**src/rtl/mac_array_pkg.sv**
```systemverilog
// Shared types and sizing for the MAC array.
// Field widths here define the coefficient ROM address layout.
package mac_array_pkg;
    localparam int K_LEN  = 8;
    localparam int N_COL  = 4;
    localparam int ACC_W  = 19;
    localparam int X_W    = 8;
    localparam int K_W    = 3;
    localparam int COL_W  = 2;
    localparam int ADDR_W = COL_W + K_W;
    localparam int N_LANE = 4;

    typedef enum logic [1:0] {
        ST_IDLE = 2'd0,
        ST_MAC  = 2'd1,
        ST_OUT  = 2'd2,
        ST_DONE = 2'd3
    } state_e;
endpackage

```
**src/rtl/mac_array_if.sv**
```systemverilog
// Bus between the MAC array, its X buffer / coefficient ROM and the consumer.
// The master side drives operands, the slave side is the array.
interface mac_array_if #(
    parameter int ACC_W = mac_array_pkg::ACC_W
);
    import mac_array_pkg::*;

    logic                start;
    logic [X_W-1:0]      x_reg1;
    logic [X_W-1:0]      x_reg2;
    logic [X_W-1:0]      x_reg3;
    logic [X_W-1:0]      x_reg4;
    logic [X_W-1:0]      coef;
    logic [ADDR_W-1:0]   coef_addr;
    logic                x_shift;
    logic [ACC_W-1:0]    result1;
    logic [ACC_W-1:0]    result2;
    logic [ACC_W-1:0]    result3;
    logic [ACC_W-1:0]    result4;
    logic                result_valid;
    logic [COL_W-1:0]    col_idx;
    logic                busy;
    logic                done;

    modport master (
        output start, x_reg1, x_reg2, x_reg3, x_reg4, coef,
        input  coef_addr, x_shift, result1, result2, result3, result4,
        input  result_valid, col_idx, busy, done
    );

    modport slave (
        input  start, x_reg1, x_reg2, x_reg3, x_reg4, coef,
        output coef_addr, x_shift, result1, result2, result3, result4,
        output result_valid, col_idx, busy, done
    );
endinterface

```
**src/rtl/mac_array_lane.sv**
```systemverilog
// One multiply-accumulate lane: 8x8 unsigned product into an ACC_W accumulator.
// clr has priority over en.
module mac_lane #(
    parameter int ACC_W = mac_array_pkg::ACC_W
) (
    input  logic                        clk,
    input  logic                        rst,
    input  logic                        clr,
    input  logic                        en,
    input  logic [mac_array_pkg::X_W-1:0] x,
    input  logic [mac_array_pkg::X_W-1:0] c,
    output logic [ACC_W-1:0]            acc
);
    import mac_array_pkg::*;

    logic [ACC_W-1:0]   acc_q;
    logic [ACC_W-1:0]   acc_d;
    logic [2*X_W-1:0]   prod;

    always_comb begin
        prod  = {{X_W{1'b0}}, x} * {{X_W{1'b0}}, c};
        acc_d = acc_q;
        if (clr) begin
            acc_d = '0;
        end else if (en) begin
            acc_d = acc_q + ACC_W'(prod);
        end
    end

    always_ff @(posedge clk) begin
        if (rst) begin
            acc_q <= '0;
        end else begin
            acc_q <= acc_d;
        end
    end

    assign acc = acc_q;
endmodule

```
**src/rtl/mac_array.sv**
```systemverilog
// Four-row MAC array: K_LEN MAC cycles per column, one OUT cycle per column,
// N_COL columns per operation, then a one-cycle done pulse.
module mac_array #(
    parameter int K_LEN = mac_array_pkg::K_LEN,
    parameter int N_COL = mac_array_pkg::N_COL,
    parameter int ACC_W = mac_array_pkg::ACC_W
) (
    input  logic        clk,
    input  logic        rst,
    mac_array_if.slave  bus
);
    import mac_array_pkg::*;

    localparam logic [K_W-1:0]   K_LAST   = K_W'(K_LEN - 1);
    localparam logic [COL_W-1:0] COL_LAST = COL_W'(N_COL - 1);

    state_e             state_q;
    state_e             state_d;
    logic [K_W-1:0]     k_q;
    logic [K_W-1:0]     k_d;
    logic [COL_W-1:0]   col_q;
    logic [COL_W-1:0]   col_d;
    logic               lane_clr;
    logic               lane_en;
    logic [X_W-1:0]     x_lane [N_LANE];
    logic [ACC_W-1:0]   acc    [N_LANE];

    always_ff @(posedge clk) begin
        if (rst) begin
            state_q <= ST_IDLE;
            k_q     <= '0;
            col_q   <= '0;
        end else begin
            state_q <= state_d;
            k_q     <= k_d;
            col_q   <= col_d;
        end
    end

    always_comb begin
        state_d = state_q;
        k_d     = k_q;
        col_d   = col_q;
        unique case (state_q)
            ST_IDLE: begin
                if (bus.start) begin
                    state_d = ST_MAC;
                    k_d     = '0;
                    col_d   = '0;
                end
            end
            ST_MAC: begin
                if (k_q == K_LAST) begin
                    state_d = ST_OUT;
                end else begin
                    k_d = k_q + K_W'(1);
                end
            end
            ST_OUT: begin
                k_d = '0;
                if (col_q == COL_LAST) begin
                    state_d = ST_DONE;
                end else begin
                    col_d   = col_q + COL_W'(1);
                    state_d = ST_MAC;
                end
            end
            ST_DONE: begin
                state_d = ST_IDLE;
                k_d     = '0;
                col_d   = '0;
            end
            default: state_d = ST_IDLE;
        endcase
    end

    // Accumulators only run in MAC and are held at zero everywhere else.
    assign lane_en  = (state_q == ST_MAC);
    assign lane_clr = (state_q != ST_MAC);

    assign x_lane[0] = bus.x_reg1;
    assign x_lane[1] = bus.x_reg2;
    assign x_lane[2] = bus.x_reg3;
    assign x_lane[3] = bus.x_reg4;

    for (genvar i = 0; i < N_LANE; i++) begin : g_lane
        mac_lane #(
            .ACC_W (ACC_W)
        ) u_lane (
            .clk (clk),
            .rst (rst),
            .clr (lane_clr),
            .en  (lane_en),
            .x   (x_lane[i]),
            .c   (bus.coef),
            .acc (acc[i])
        );
    end

    // Outputs are forced low while rst is high, even before the state clears.
    always_comb begin
        bus.coef_addr    = '0;
        bus.x_shift      = 1'b0;
        bus.result_valid = 1'b0;
        bus.col_idx      = '0;
        bus.busy         = 1'b0;
        bus.done         = 1'b0;
        bus.result1      = '0;
        bus.result2      = '0;
        bus.result3      = '0;
        bus.result4      = '0;
        if (!rst) begin
            bus.busy = (state_q != ST_IDLE);
            unique case (state_q)
                ST_MAC: begin
                    bus.x_shift   = 1'b1;
                    bus.coef_addr = {col_q, k_q};
                end
                ST_OUT: begin
                    bus.result_valid = 1'b1;
                    bus.col_idx      = col_q;
                    bus.result1      = acc[0];
                    bus.result2      = acc[1];
                    bus.result3      = acc[2];
                    bus.result4      = acc[3];
                end
                ST_DONE: bus.done = 1'b1;
                default: ;
            endcase
        end
    end
endmodule

```
**src/flat_wrapper.sv**
```systemverilog
// flat-port wrapper written by rule: the top's interface ports become plain ports
module mac_array_flat import mac_array_pkg::*;
#(
    parameter int K_LEN = mac_array_pkg::K_LEN,
    parameter int N_COL = mac_array_pkg::N_COL,
    parameter int ACC_W = mac_array_pkg::ACC_W
)
  (clk, rst, bus_start, bus_x_reg1, bus_x_reg2, bus_x_reg3, bus_x_reg4, bus_coef, bus_coef_addr, bus_x_shift, bus_result1, bus_result2, bus_result3, bus_result4, bus_result_valid, bus_col_idx, bus_busy, bus_done);
  mac_array_if #(.ACC_W(ACC_W)) bus_i ();
  input  logic clk;
  input  logic rst;
  input wire logic [$bits(bus_i.start)-1:0] bus_start;
  input wire logic [$bits(bus_i.x_reg1)-1:0] bus_x_reg1;
  input wire logic [$bits(bus_i.x_reg2)-1:0] bus_x_reg2;
  input wire logic [$bits(bus_i.x_reg3)-1:0] bus_x_reg3;
  input wire logic [$bits(bus_i.x_reg4)-1:0] bus_x_reg4;
  input wire logic [$bits(bus_i.coef)-1:0] bus_coef;
  output wire logic [$bits(bus_i.coef_addr)-1:0] bus_coef_addr;
  output wire logic [$bits(bus_i.x_shift)-1:0] bus_x_shift;
  output wire logic [$bits(bus_i.result1)-1:0] bus_result1;
  output wire logic [$bits(bus_i.result2)-1:0] bus_result2;
  output wire logic [$bits(bus_i.result3)-1:0] bus_result3;
  output wire logic [$bits(bus_i.result4)-1:0] bus_result4;
  output wire logic [$bits(bus_i.result_valid)-1:0] bus_result_valid;
  output wire logic [$bits(bus_i.col_idx)-1:0] bus_col_idx;
  output wire logic [$bits(bus_i.busy)-1:0] bus_busy;
  output wire logic [$bits(bus_i.done)-1:0] bus_done;
  assign bus_i.start = bus_start;
  assign bus_i.x_reg1 = bus_x_reg1;
  assign bus_i.x_reg2 = bus_x_reg2;
  assign bus_i.x_reg3 = bus_x_reg3;
  assign bus_i.x_reg4 = bus_x_reg4;
  assign bus_i.coef = bus_coef;
  assign bus_coef_addr = bus_i.coef_addr;
  assign bus_x_shift = bus_i.x_shift;
  assign bus_result1 = bus_i.result1;
  assign bus_result2 = bus_i.result2;
  assign bus_result3 = bus_i.result3;
  assign bus_result4 = bus_i.result4;
  assign bus_result_valid = bus_i.result_valid;
  assign bus_col_idx = bus_i.col_idx;
  assign bus_busy = bus_i.busy;
  assign bus_done = bus_i.done;
  mac_array #(.K_LEN(K_LEN), .N_COL(N_COL), .ACC_W(ACC_W)) u_core (.clk(clk), .rst(rst), .bus(bus_i));
endmodule
```
**config.mk**
```make
export PLATFORM = ihp-sg13g2
export DESIGN_NAME = mac_array_flat
export DESIGN_NICKNAME = d
export VERILOG_FILES = /design/src/rtl/mac_array_pkg.sv /design/src/rtl/mac_array_if.sv /design/src/rtl/mac_array_lane.sv /design/src/rtl/mac_array.sv /design/src/flat_wrapper.sv
export SDC_FILE = /design/constraint.sdc
export NUM_CORES = 1
export LEC_CHECK = 0
export BUFFER_PORTS_ARGS = -buffer_cell sg13g2_buf_2
export CAP_MARGIN = 20
export CORE_MARGIN = 20
export CORE_UTILIZATION = 46
export DETAILED_ROUTE_END_ITERATION = 10
export SYNTH_ARGS = -nofsm -noshare
export SYNTH_HDL_FRONTEND = slang
export SYNTH_SLANG_ARGS = --single-unit
```
**constraint.sdc**
```tcl
create_clock -name clk -period 4.4 [get_ports clk]
set_clock_uncertainty 0.2 [all_clocks]
set_input_delay 0 -clock clk [delete_from_list [all_inputs] [get_ports clk]]
set_output_delay 0 -clock clk [all_outputs]
set_load 0.03 [all_outputs]
```
### After elaboration in Yosys (flattened, before gate mapping)

Index checks and enable logic that the tools add are counted.

* register bits: 83

* multiplexer cells: 29
* multiply operators: 4
* equal/unequal tests: 10
* reduce and logical (&&, ||, !) cells: 8
* add/subtract/negate cells: 6

Operators by type and width (count)
* 19-bit two-way mux: 8
* 19-bit by 16-bit adder with 19-bit output: 4
* 8-bit by 8-bit multiplier with 16-bit output: 4
* 2-bit two-way mux: 7
* 5-bit two-way mux: 2
* 3-bit one-hot mux with 3 select lines: 1
* 2-bit one-hot mux with 4 select lines: 1
* 1-bit two-way mux: 7
* 2-bit equality test (second input constant): 3
* 3-bit two-way mux: 2
* 2-bit inequality test (second input constant): 3
* 2-bit one-hot mux with 3 select lines: 1
* 2-bit by 1-bit inequality test with 1-bit output (second input constant): 2
* 2-bit AND reduction: 2
* 2-bit OR reduction: 2
* 3-bit by 1-bit adder with 3-bit output (second input constant): 1
* 3-bit equality test (second input constant): 1
* 3-bit AND reduction: 1
* 3-bit nonzero test: 1
* 2-bit by 1-bit adder with 2-bit output (second input constant): 1
* 2-bit by 1-bit equality test with 1-bit output (second input constant): 1
* 2-bit logical NOT: 1
* 2-bit nonzero test: 1

### Longest topological paths before layout

Gate-level depths: netlist of the first run.

* word-level depth: 3
* mapped depth: 29

### Modules after synthesis

Synthesis of the first run repeated with hierarchy kept, for this count alone.

* cell total of the unflattened synthesis: 3281
* area, all modules: 36226.1 sq um

By module, submodules not included
* mac_lane: cells each 785, instances 4, area each 8622.9 sq um, seq. area each 930.8 sq um
* mac_array: cells each 141, instances 1, area each 1734.5 sq um, seq. area each 342.9 sq um

### Worst setup path after synthesis of the first run

OpenSTA, ideal clock, no wires.

* kind: reg2reg
* start: register u_core.g_lane[0].u_lane.acc_q[1]
* end: register u_core.g_lane[0].u_lane.acc_q[18]
* arrival: 2.912 ns
* library setup time: 0.127 ns
* cell stages (with the launch flop): 26
* buffers on the path: 5
* slack: 1.161 ns
* period minus slack after synthesis: 3.239 ns
* cell sequence: dfrbpq_1 -> buf_2 -> and3_1 -> buf_1 -> nor2_1 -> a221oi_1 -> xnor2_1 -> nand2_1 -> a21o_1 -> o21ai_1 -> buf_1 -> nand4_1 -> o21ai_1 -> buf_2 -> a221oi_1 -> a21oi_1 -> or3_2 -> buf_8 -> o21ai_1 -> a221oi_1 -> a21oi_2 -> or3_1 -> a21o_1 -> and4_1 -> or3_1 -> a21oi_1

* longest elaborated chain between the ends: 1

Ends and longest elaborated chain
* start: declaration: RTL line mac_array_lane.sv:16 `logic [ACC_W-1:0] acc_q;`
* start signal: assignment: RTL line mac_array_lane.sv:32 `acc_q <= '0;`
* start signal: assignment: RTL line mac_array_lane.sv:34 `acc_q <= acc_d;`
* 19-bit by 16-bit adder with 19-bit output: RTL line mac_array_lane.sv:26 `acc_d = acc_q + ACC_W'(prod);`

No other way between the ends.
A chain may end at the register's enable or synchronous reset.

### Final worst setup path of the first run

* start: input bus_coef[1]
* end: register u_core.g_lane[0].u_lane.acc_q[18]

* longest elaborated chain between the ends: 2

Ends and longest elaborated chain
* start: declaration: RTL line flat_wrapper.sv:17 `input wire logic [$bits(bus_i.coef)-1:0] bus_coef;`
* 8-bit by 8-bit multiplier with 16-bit output: RTL line mac_array_lane.sv:21 `prod = {{X_W{1'b0}}, x} * {{X_W{1'b0}}, c};`
* 19-bit by 16-bit adder with 19-bit output: RTL line mac_array_lane.sv:26

No other way between the ends.

==> results of run 1 <==
[kinds of logic (layout without fill, tap and decap cells)]
group / after synthesis / count (layout) / synth area share, %
and+or+nand+nor: 1210 / 1210 / 32.0
DFF: 83 / 83 / 13.1
other: 1 / 83 / 0.0234
xor gates and xnor gates: 512 / 512 / 24.0
AOI/OAI and AO/OA: 590 / 590 / 19.1
muxes: 20 / 20 / 1.18
buffers and inverters: 400 / 445 / 10.7
[sequential cells by signal, summed over array words and instances (netlist names)]
signal / flops
u_core.col_q: 2
u_core.g_lane.u_lane.acc: 76
u_core.k_q: 3
u_core.state_q: 2
[how the worst min path moves through the flow]
stage	from	endpoint	slack [ns]
floorplan	bus_start	u_core.k_q[1]$_SDFFE_PP0P_	-0.05
global placement	bus_start	u_core.k_q[1]$_SDFFE_PP0P_	0.06
detailed placement	bus_start	u_core.k_q[1]$_SDFFE_PP0P_	0.07
CTS	bus_x_reg2[1]	u_core.g_lane[1].u_lane.acc[2]$_SDFFE_PP0P_	0.01
global route	bus_x_reg2[1]	u_core.g_lane[1].u_lane.acc[2]$_SDFFE_PP0P_	0.05
finish	bus_x_reg2[1]	u_core.g_lane[1].u_lane.acc[2]$_SDFFE_PP0P_	0.04
[per-layer routing]
metal   GRT usage (%)  up-vias  share of wire (%)
Metal5              0        -              0.047
Metal4         0.0670        2                3.4
Metal3           14.2      442                 42
Metal2           23.7     7682                 55
Metal1              -     9335                  -
[report_power, final]
group	internal (uW)	switching [uW]
Clock	554	290
Sequential	1190	104
Combinational	1480	1970
Total	3230	2370
[area by class of cell]
cell class                      count  area, um^2
Fill cell                        4204       34300
Inverter                          112         611
Tie cell                           83         602
Timing Repair Buffer              303        2580
Clock inverter                     13        70.8
Clock buffer                       17         749
Sequential cell                    83        4070
Multi-Input combinational cell   2332       23600
[metrics by stage]
| stage | power, uW | worst slack (ns) | instance area [um^2] | hold slack (ns) | std cells |
|---|---|---|---|---|---|
| 2_1_floorplan | 4300 | 1.16 | 31600 | -0.0490 | 2898 |
| 3_3_place_gp | 4620 | 0.631 | 31300 | 0.0576 | 2899 |
| 3_5_place_dp | 4710 | 0.560 | 31300 | 0.0689 | 2899 |
| 4_1_cts | 5610 | 0.519 | 32300 | 0.0126 | 2943 |
| 5_1_grt | 6050 | 0.147 | 32300 | 0.0549 | 2943 |
| 6_report | 5590 | 0.412 | 32300 | 0.0420 | 2943 |
[Yosys cell counts (20+ instances only)]
master / number
o21ai_1: 262
xnor2_1: 398
a221oi_1: 35
nand2b_1: 57
nor3_1: 41
or2_1: 48
nor2_1: 294
nand3_1: 50
and2_1: 170
xor2_1: 114
nand4_1: 39
nand2_1: 418
buf_1: 213
inv_1: 111
dfrbpq_1: 83
buf_8: 20
a22oi_1: 74
nor2b_1: 48
buf_2: 36
a21o_1: 60
a21oi_1: 155
[critical path: cells and delay by family]
kind	cells	cell delay, ns
buffers and inverters	5	0.86
AOI/OAI and AO/OA	9	1.56
and+or+nand+nor	7	1.05
xor gates and xnor gates	3	0.48
[timing repair]
item                      in CTS  in global routing
hold endpoints to repair      23                  0
setup buffers                  0                  0
hold buffers                  14                  0
==> flow_metrics.env, run 1 <==
export IMPL_hold_depth=6
export IMPL_firstDrtPassIters=5
export IMPL_taps=0
export IMPL_mostFrequentLayoutCells="nand2_1, xnor2_1, nor2_1"
export IMPL_yosys_area_top_type="xnor2_1"
export IMPL_avgSynthCellArea_um2=11.0
export IMPL_cp_cell_sequence="dlygate4sd3_1, buf_2, buf_2, buf_1, nand2_1, xor2_1, xnor2_1, xnor2_1, nand2_1, a21o_1, o21ai_1, nand4_1, o21ai_1, a221oi_1, a21oi_1, or3_2, inv_2, a221oi_1, a21oi_2, or3_1, a21o_1, and4_1, or3_1, a21oi_1"
export IMPL_insertion_delay_ns=0.31
export IMPL_die_x_um=300
export IMPL_initial_utilization_pct=46.6
export IMPL_worst_hold_path_type="primary input to register"
export IMPL_worstSetupStartpoint="bus_coef[1]"
export IMPL_wl_metal4_mm=2.19
export IMPL_cp_endpoint="u_core.g_lane[0].u_lane.acc[18]$_SDFFE_PP0P_"
export IMPL_final_hold_viol_count=0
export IMPL_nets=2975
export IMPL_die_h_um=300
export IMPL_coreArea_um2=66600
export IMPL_wl_per_cell_um=21.7
export IMPL_r2r_slack_ns=0.61
export IMPL_portBuffers=129
export IMPL_synth_flop_cell="dfrbpq_1"
export IMPL_grt_pass1_wl_mm=102
export IMPL_clkTransAtPathRegs_ns=0.03
export IMPL_grt_ovfl_total=0
export IMPL_wl_metal2_mm=34.9
export IMPL_slew_violations=0
export IMPL_cp_slowest_cell="dlygate4sd3_1"
export IMPL_tns_ns=0
export IMPL_detail_route_antenna_nets=0
export IMPL_maxCapViolCount=0
export IMPL_antenna_cells=0
export IMPL_cts_resized_gates=0
export IMPL_r2r_cells=20
export IMPL_fin_crit_sh_pct=90.6
export IMPL_outcome="complete, but fails checks"
export IMPL_r2r_start="u_core.g_lane[0].u_lane.acc[1]$_SDFFE_PP0P_"
export IMPL_cts_htree_levels=4
export IMPL_wl_metal3_mm=26.7
export IMPL_ys_types=36
export IMPL_drc=0
export IMPL_clockRootBuffer="buf_8"
export IMPL_gp_congestion=0.502
export IMPL_fin_util_pct=48.5
export IMPL_synth_area_top_cells="xnor2_1, dfrbpq_1, nand2_1"
export IMPL_area_growth_pct=4.12
export IMPL_antenna_found_initial=0
export IMPL_timing_rr_end="u_core.g_lane[0].u_lane.acc[18]$_SDFFE_PP0P_"
export IMPL_synth_seq_area_share_pct=13.1
export IMPL_cp_end_kind="register"
export IMPL_synth_warnings=1
export IMPL_max_slew_worst_pin_slew_ns=0.793
export IMPL_drv_fanout=1
export IMPL_netlist_area_leader_share_pct=18.6
export IMPL_io_pins=130
export IMPL_gr_usage_all_layers_pct=9.22
export IMPL_syn_inst=2816
export IMPL_drive_gt1_share_pct=5.50
export IMPL_ir_drop_mv=5.93
export IMPL_cts_tree="built"
export IMPL_p_leak_uw=2.26
export IMPL_netlist_area_um2=31000
export IMPL_power_density_nw_per_um2=173
export IMPL_place_hpwl_mm=53.3
export IMPL_min_period_ns=3.99
export IMPL_worstPathMaxFanout=8
export IMPL_worstPathRequired_ns=4.37
export IMPL_grt_max_degree=17
export IMPL_setup_viol=0
export IMPL_rsz0062_at_grt="no"
export IMPL_critPathKind="primary input to register"
export IMPL_grt_pass1_vias=16600
export IMPL_worst_slew_margin_rel_pct=68.4
export IMPL_fp_dieArea_um2=89800
export IMPL_cts_buffer_depth=2
export IMPL_finalWirelength_mm=63.8
export IMPL_ys_ff_latch=83
export IMPL_vias_per_cell=5.93
export IMPL_final_common_cell="nand2_1"
export IMPL_clock_sinks=83
export IMPL_fmax_ghz=0.251
export IMPL_slowest_delay_ns=0.35
export IMPL_vias=17500
export IMPL_drt_iter0_markers=841
export IMPL_startpoint_type="primary input"
export IMPL_violations="fanout limit"
export IMPL_worstPathArrival_ns=3.96
export IMPL_cts_buffers=17
export IMPL_rows=68
No activity file was read; power rests on OpenSTA's default activity.
==> run 2, diff against run 1 <==
--- a/config.mk
+++ b/config.mk
@@ -7,9 +7,10 @@
 export LEC_CHECK = 0
 export BUFFER_PORTS_ARGS = -buffer_cell sg13g2_buf_2
 export CAP_MARGIN = 20
-export CORE_MARGIN = 20
+export CORE_MARGIN = 18
 export CORE_UTILIZATION = 46
 export DETAILED_ROUTE_END_ITERATION = 10
+export SETUP_SLACK_MARGIN = 0.2
 export SYNTH_ARGS = -nofsm -noshare
 export SYNTH_HDL_FRONTEND = slang
 export SYNTH_SLANG_ARGS = --single-unit
==> constraint.sdc (replaced) <==
create_clock -name clk -period 4.6 [get_ports clk]
set_clock_uncertainty 0.2 [all_clocks]
set_input_delay 0 -clock clk [delete_from_list [all_inputs] [get_ports clk]]
set_output_delay 0 -clock clk [all_outputs]
set_load 0.03 [all_outputs]
==> run 2 against run 1 <==
  * The run still ends with fanout limit unresolved
  * Die area decreased by 2.7%
  * Flip-flop and latch count unchanged
  * Sequential power decreased by 4%
  * Global-route usage increased by 0.16 points
  * Via count increased by 0.49%
  * Combinational power decreased by 3%
  * Sequential share of layout area about the same
  * Non-clock buffer count decreased by 1
  * Register-to-register slack improved by 0.19 ns
  * Critical path type unchanged
  * Critical endpoint is now u_core.g_lane[2].u_lane.acc[18]$_SDFFE_PP0P_
  * Largest cell class unchanged
  * Highest routed layer is now Metal4
==> flow_metrics.env, run 2 (synthesis results as in run 1) <==
export IMPL_finalWirelength_mm=63.9
export IMPL_vias_per_cell=5.96
export IMPL_cts_resized_gates=0
export IMPL_p_leak_uw=2.27
export IMPL_detail_route_antenna_nets=0
export IMPL_wl_metal4_mm=2.65
export IMPL_portBuffers=129
export IMPL_cts_tree="built"
export IMPL_insertion_delay_ns=0.32
export IMPL_worstPathRequired_ns=4.60
export IMPL_wl_per_cell_um=21.7
export IMPL_violations="fanout limit"
export IMPL_worst_hold_path_type="primary input to register"
export IMPL_die_h_um=296
export IMPL_initial_utilization_pct=46.6
export IMPL_vias=17500
export IMPL_cts_htree_levels=4
export IMPL_startpoint_type="primary input"
export IMPL_setup_viol=0
export IMPL_clock_sinks=83
export IMPL_antenna_found_initial=0
export IMPL_fmax_ghz=0.246
export IMPL_wl_metal2_mm=34.8
export IMPL_cts_buffers=17
export IMPL_grt_ovfl_total=0
export IMPL_worstPathMaxFanout=8
export IMPL_clkTransAtPathRegs_ns=0.03
export IMPL_mostFrequentLayoutCells="nand2_1, xnor2_1, nor2_1"
export IMPL_cp_end_kind="register"
export IMPL_maxCapViolCount=0
export IMPL_nets=2974
export IMPL_power_density_nw_per_um2=167
export IMPL_area_growth_pct=3.99
export IMPL_clockRootBuffer="buf_8"
export IMPL_worst_slew_margin_rel_pct=80.9
export IMPL_grt_pass1_wl_mm=102
export IMPL_fp_dieArea_um2=87500
export IMPL_taps=0
export IMPL_max_slew_worst_pin_slew_ns=0.480
export IMPL_rows=68
export IMPL_io_pins=130
export IMPL_drc=0
export IMPL_worstPathArrival_ns=4.07
export IMPL_min_period_ns=4.07
export IMPL_cts_buffer_depth=2
export IMPL_largest_register_ffs=76
export IMPL_critPathMostFrequentCell="buf_1"
export IMPL_critPathKind="primary input to register"
export IMPL_die_x_um=296
export IMPL_final_common_cell="nand2_1"
export IMPL_ir_drop_mv=6.89
export IMPL_place_hpwl_mm=53.0
export IMPL_tns_ns=0
export IMPL_fin_crit_sh_pct=88.5
export IMPL_grt_max_degree=17
export IMPL_grt_pass1_vias=16800
export IMPL_fin_util_pct=48.4
export IMPL_firstDrtPassIters=4
export IMPL_gp_congestion=0.502
export IMPL_slew_violations=0
export IMPL_drv_fanout=1
export IMPL_final_hold_viol_count=0
export IMPL_coreArea_um2=66600
export IMPL_drt_iter0_markers=974
export IMPL_antenna_cells=0
export IMPL_drive_gt1_share_pct=5.34
export IMPL_gr_usage_all_layers_pct=9.38
export IMPL_slowest_delay_ns=0.35
export IMPL_rsz0062_at_grt="no"
export IMPL_wl_metal3_mm=26.4
export IMPL_holdWs_ns=0.0396
export IMPL_cp_slowest_cell="dlygate4sd3_1"
export IMPL_outcome="complete, but fails checks"
==> run 2: layout make-up <==
type                            instances  area [um^2]
Clock inverter                         13         70.8
Clock buffer                           17          749
Multi-Input combinational cell       2332        23600
Sequential cell                        83         4070
Tie cell                               83          602
Fill cell                            4185        34400
Inverter                              112          611
Timing Repair Buffer                  302         2540
==> run 2: repair_timing <==
item | 4_1_cts | 5_1_grt
hold buffers | 12 | 0
endpoints found under the hold margin | 28 | 0
setup buffers | 0 | 5
setup endpoints to repair | 0 | 3
==> run 2: critical path: cells and delay by family <==
family / cells / cell delay [ns]
xor+xnor: 5 / 0.68
simple gates: 6 / 0.80
buf+inv: 8 / 1.56
compound gates: 7 / 1.03
==> run 2: path summary, 6_finish.rpt <==
| path | endpoint | slack (ns) | startpoint | cells after the start |
|---|---|---|---|---|
| setup / recovery | u_core.g_lane[2].u_lane.acc[18]$_SDFFE_PP0P_ | 0.53 | bus_coef[1] | 26 |
| hold / removal | u_core.g_lane[3].u_lane.acc[2]$_SDFFE_PP0P_ | 0.04 | bus_coef[0] | 5 |
| setup reg to reg | u_core.g_lane[0].u_lane.acc[18]$_SDFFE_PP0P_ | 0.80 | u_core.g_lane[0].u_lane.acc[1]$_SDFFE_PP0P_ | 20 |
| hold reg to reg | u_core.g_lane[2].u_lane.acc[18]$_SDFFE_PP0P_ | 0.12 | u_core.g_lane[2].u_lane.acc[18]$_SDFFE_PP0P_ | 2 |
==> run 2: stage by stage <==
step	cells	setup WS [ns]	power, uW	area (um^2)
after global placement	2895	0.664	4420	31200
after global routing	2942	0.231	5830	32300
after CTS	2937	0.541	5380	32200
final	2942	0.527	5380	32300
after floorplan	2898	1.36	4120	31600
after detailed placement	2895	0.549	4520	31200
==> run 2: power by group <==
part / internal (uW) / total (uW) / switching, uW
Sequential: 1140 / 1240 / 99.7
Combinational: 1420 / 3330 / 1910
Clock: 531 / 816 / 283
==> run 2: metal layers <==
| layer | global-route usage, % | part of all wire [%] |
|---|---|---|
| Metal2 | 24.0 | 55 |
| Metal3 | 14.2 | 41 |
| Metal4 | 0.336 | 4.2 |
| Metal5 | 0 | 0 |
==> run 3, diff against run 2 <==
--- a/config.mk
+++ b/config.mk
@@ -9,6 +9,7 @@
 export CAP_MARGIN = 20
 export CORE_MARGIN = 18
 export CORE_UTILIZATION = 46
+export CTS_BUF_LIST = sg13g2_buf_2
 export DETAILED_ROUTE_END_ITERATION = 10
 export SETUP_SLACK_MARGIN = 0.2
 export SYNTH_ARGS = -nofsm -noshare
==> run 3 against run 2 <==
  * The run still ends with fanout limit unresolved
  * Sequential share of layout area rose by 0.14 points
  * Sequential power barely moved
  * Wire length is 0.12% lower
  * Maximum frequency increased by 0.29%
  * Count of clock-buffer cells in the layout did not move
  * Final area shrank 1.1%
  * Flip-flop and latch count stayed put
  * First-iteration DRC count fell by 2.2%
  * Die area is the same
  * Via count grew 0.21%
  * Setup slack gained 0.012 ns
==> flow_metrics.env, run 3 (synthesis results as in run 1) <==
export IMPL_worstPathRequired_ns=4.69
export IMPL_clock_sinks=83
export IMPL_fin_crit_sh_pct=88.3
export IMPL_worst_hold_path_type="primary input to register"
export IMPL_antenna_found_initial=1
export IMPL_final_hold_viol_count=0
export IMPL_finalWirelength_mm=63.8
export IMPL_tns_ns=0
export IMPL_timing_rr_end="u_core.g_lane[0].u_lane.acc[18]$_SDFFE_PP0P_"
export IMPL_wl_per_cell_um=21.6
export IMPL_coreArea_um2=66600
export IMPL_drive_gt1_share_pct=5.31
export IMPL_p_leak_uw=2.27
export IMPL_grt_pass1_wl_mm=102
export IMPL_clkTransAtPathRegs_ns=0.08
export IMPL_cp_endpoint="u_core.g_lane[2].u_lane.acc[18]$_SDFFE_PP0P_"
export IMPL_slew_violations=0
export IMPL_wl_metal4_mm=2.41
export IMPL_power_density_nw_per_um2=152
export IMPL_vias_per_cell=5.95
export IMPL_min_period_ns=4.06
export IMPL_path_buf_inv=7
export IMPL_die_h_um=296
export IMPL_final_common_cell="nand2_1"
export IMPL_rsz0062_at_grt="no"
export IMPL_grt_pass1_vias=16800
export IMPL_critPathMostFrequentCell="buf_1"
export IMPL_crit_family="buffers and inverters"
export IMPL_io_pins=130
export IMPL_wl_metal2_mm=35.1
export IMPL_r2r_start="u_core.g_lane[0].u_lane.acc[1]$_SDFFE_PP0P_"
export IMPL_dp_cells=2895
export IMPL_nets=2987
export IMPL_maxCapViolCount=0
export IMPL_portBuffers=129
export IMPL_cts_tree="built"
export IMPL_worstPathArrival_ns=4.15
export IMPL_drc=0
export IMPL_drv_fanout=1
export IMPL_initial_utilization_pct=46.6
export IMPL_clockRootBuffer="buf_2"
export IMPL_mostFrequentLayoutCells="nand2_1, xnor2_1, nor2_1"
export IMPL_largest_register_ffs=76
export IMPL_cts_buffers=17
export IMPL_critPathKind="primary input to register"
export IMPL_cp_end_kind="register"
export IMPL_cts_htree_levels=4
export IMPL_insertion_delay_ns=0.43
export IMPL_cts_buffer_depth=2
export IMPL_fmax_ghz=0.246
export IMPL_die_x_um=296
export IMPL_cp_num_cells=26
export IMPL_antenna_cells=0
export IMPL_area_growth_pct=2.82
export IMPL_drt_iter0_markers=953
export IMPL_worstSetupStartpoint="bus_coef[1]"
export IMPL_max_slew_worst_pin_slew_ns=0.469
export IMPL_rows=68
export IMPL_gp_congestion=0.502
export IMPL_firstDrtPassIters=5
export IMPL_slowest_delay_ns=0.35
export IMPL_gr_usage_all_layers_pct=9.36
export IMPL_r2r_slack_ns=0.54
export IMPL_setup_viol=0
export IMPL_worst_slew_margin_rel_pct=81.3
export IMPL_fin_cells=2955
export IMPL_detail_route_antenna_nets=0
export IMPL_ir_drop_mv=4.05
export IMPL_grt_ovfl_total=0
export IMPL_place_hpwl_mm=53.0
export IMPL_cp_slowest_cell="dlygate4sd3_1"
export IMPL_vias=17600
export IMPL_startpoint_type="primary input"
export IMPL_fp_dieArea_um2=87500
export IMPL_worstPathMaxFanout=8
export IMPL_wl_metal3_mm=26.3
export IMPL_grt_max_degree=17
export IMPL_outcome="complete, but fails checks"
export IMPL_r2r_cells=22
export IMPL_violations="fanout limit"
export IMPL_taps=0
-- run 3: power breakdown --
part           total, uW  internal [uW]  switching [uW]
sequential          1220           1120             100
combinational       3340           1430            1910
clock                291           81.3             208
total               4850           2630            2210
-- run 3: how the worst min path moves through the flow --
stage | startpoint | endpoint | slack (ns) | cells after the start
5_1_grt | bus_x_reg3[3] | u_core.g_lane[2].u_lane.acc[4]$_SDFFE_PP0P_ | 0.0009 | 7
4_1_cts | bus_start | u_core.state_q[0]$_SDFFE_PP0P_ | 0.01 | 6
6_report | rst | u_core.col_q[0]$_SDFFE_PP0P_ | 0.09 | 4
3_5_place_dp | bus_start | u_core.k_q[1]$_SDFFE_PP0P_ | 0.06 | 4
2_1_floorplan | bus_start | u_core.k_q[1]$_SDFFE_PP0P_ | -0.05 | 3
3_3_place_gp | bus_start | u_core.k_q[1]$_SDFFE_PP0P_ | 0.05 | 4
-- run 3: layout make-up --
| cell class | instances | area [um^2] |
|---|---|---|
| fillers | 4234 | 34700 |
| multi-input cells | 2332 | 23600 |
| flip-flops and latches | 83 | 4070 |
| repair buffers | 315 | 2770 |
| inverters | 112 | 611 |
| tie cells | 83 | 602 |
| clock buffers | 17 | 154 |
| clock inverters | 13 | 70.8 |
-- run 3: metal layers --
layer	part of all wire, %	vias to the layer above	global-route usage (%)
Metal4	3.8	2	0.404
Metal3	41	447	14.2
Metal2	55	7793	23.8
Metal5	0.027	-	0
Metal1	-	9340	-
-- run 3: worst register-to-register path, stage by stage (launching register included) --
cell and delay, ns:
dfrbpq_1 0.31, xor2_1 0.17, xnor2_1 0.07, dlygate4sd3_1 0.38, nor3_1 0.23, nand3b_1 0.16, nand2_1 0.10, a221oi_1 0.10
o21ai_1 0.27, nand4_1 0.17, o21ai_1 0.15, buf_2 0.13, a221oi_1 0.10, a21oi_2 0.08, or3_2 0.15, inv_2 0.06
a221oi_1 0.27, a21oi_2 0.14, or3_1 0.19, a21o_1 0.14, and4_1 0.11, or3_1 0.13, a21oi_1 0.07
-- run 3: metrics by stage --
| step | power [uW] | utilization (%) | setup slack (ns) | hold WS (ns) | instance area, um^2 |
|---|---|---|---|---|---|
| 2_1_floorplan | 4120 | - | 1.36 | -0.0490 | 31600 |
| 3_3_place_gp | 4420 | 46.9 | 0.664 | 0.0538 | 31200 |
| 3_5_place_dp | 4520 | 46.9 | 0.549 | 0.0557 | 31200 |
| 4_1_cts | 4840 | 47.8 | 0.479 | 0.0117 | 31900 |
| 5_1_grt | 5280 | 47.9 | 0.291 | 0.000941 | 31900 |
| 6_report | 4850 | 47.9 | 0.539 | 0.0896 | 31900 |
-- run 3: timing repair --
item | 4_1_cts | 5_1_grt
hold buffers | 26 | 1
endpoints found under the hold margin | 41 | 1
setup buffers | 0 | 3
setup endpoints to repair | 0 | 2
resized for setup | 0 | 0
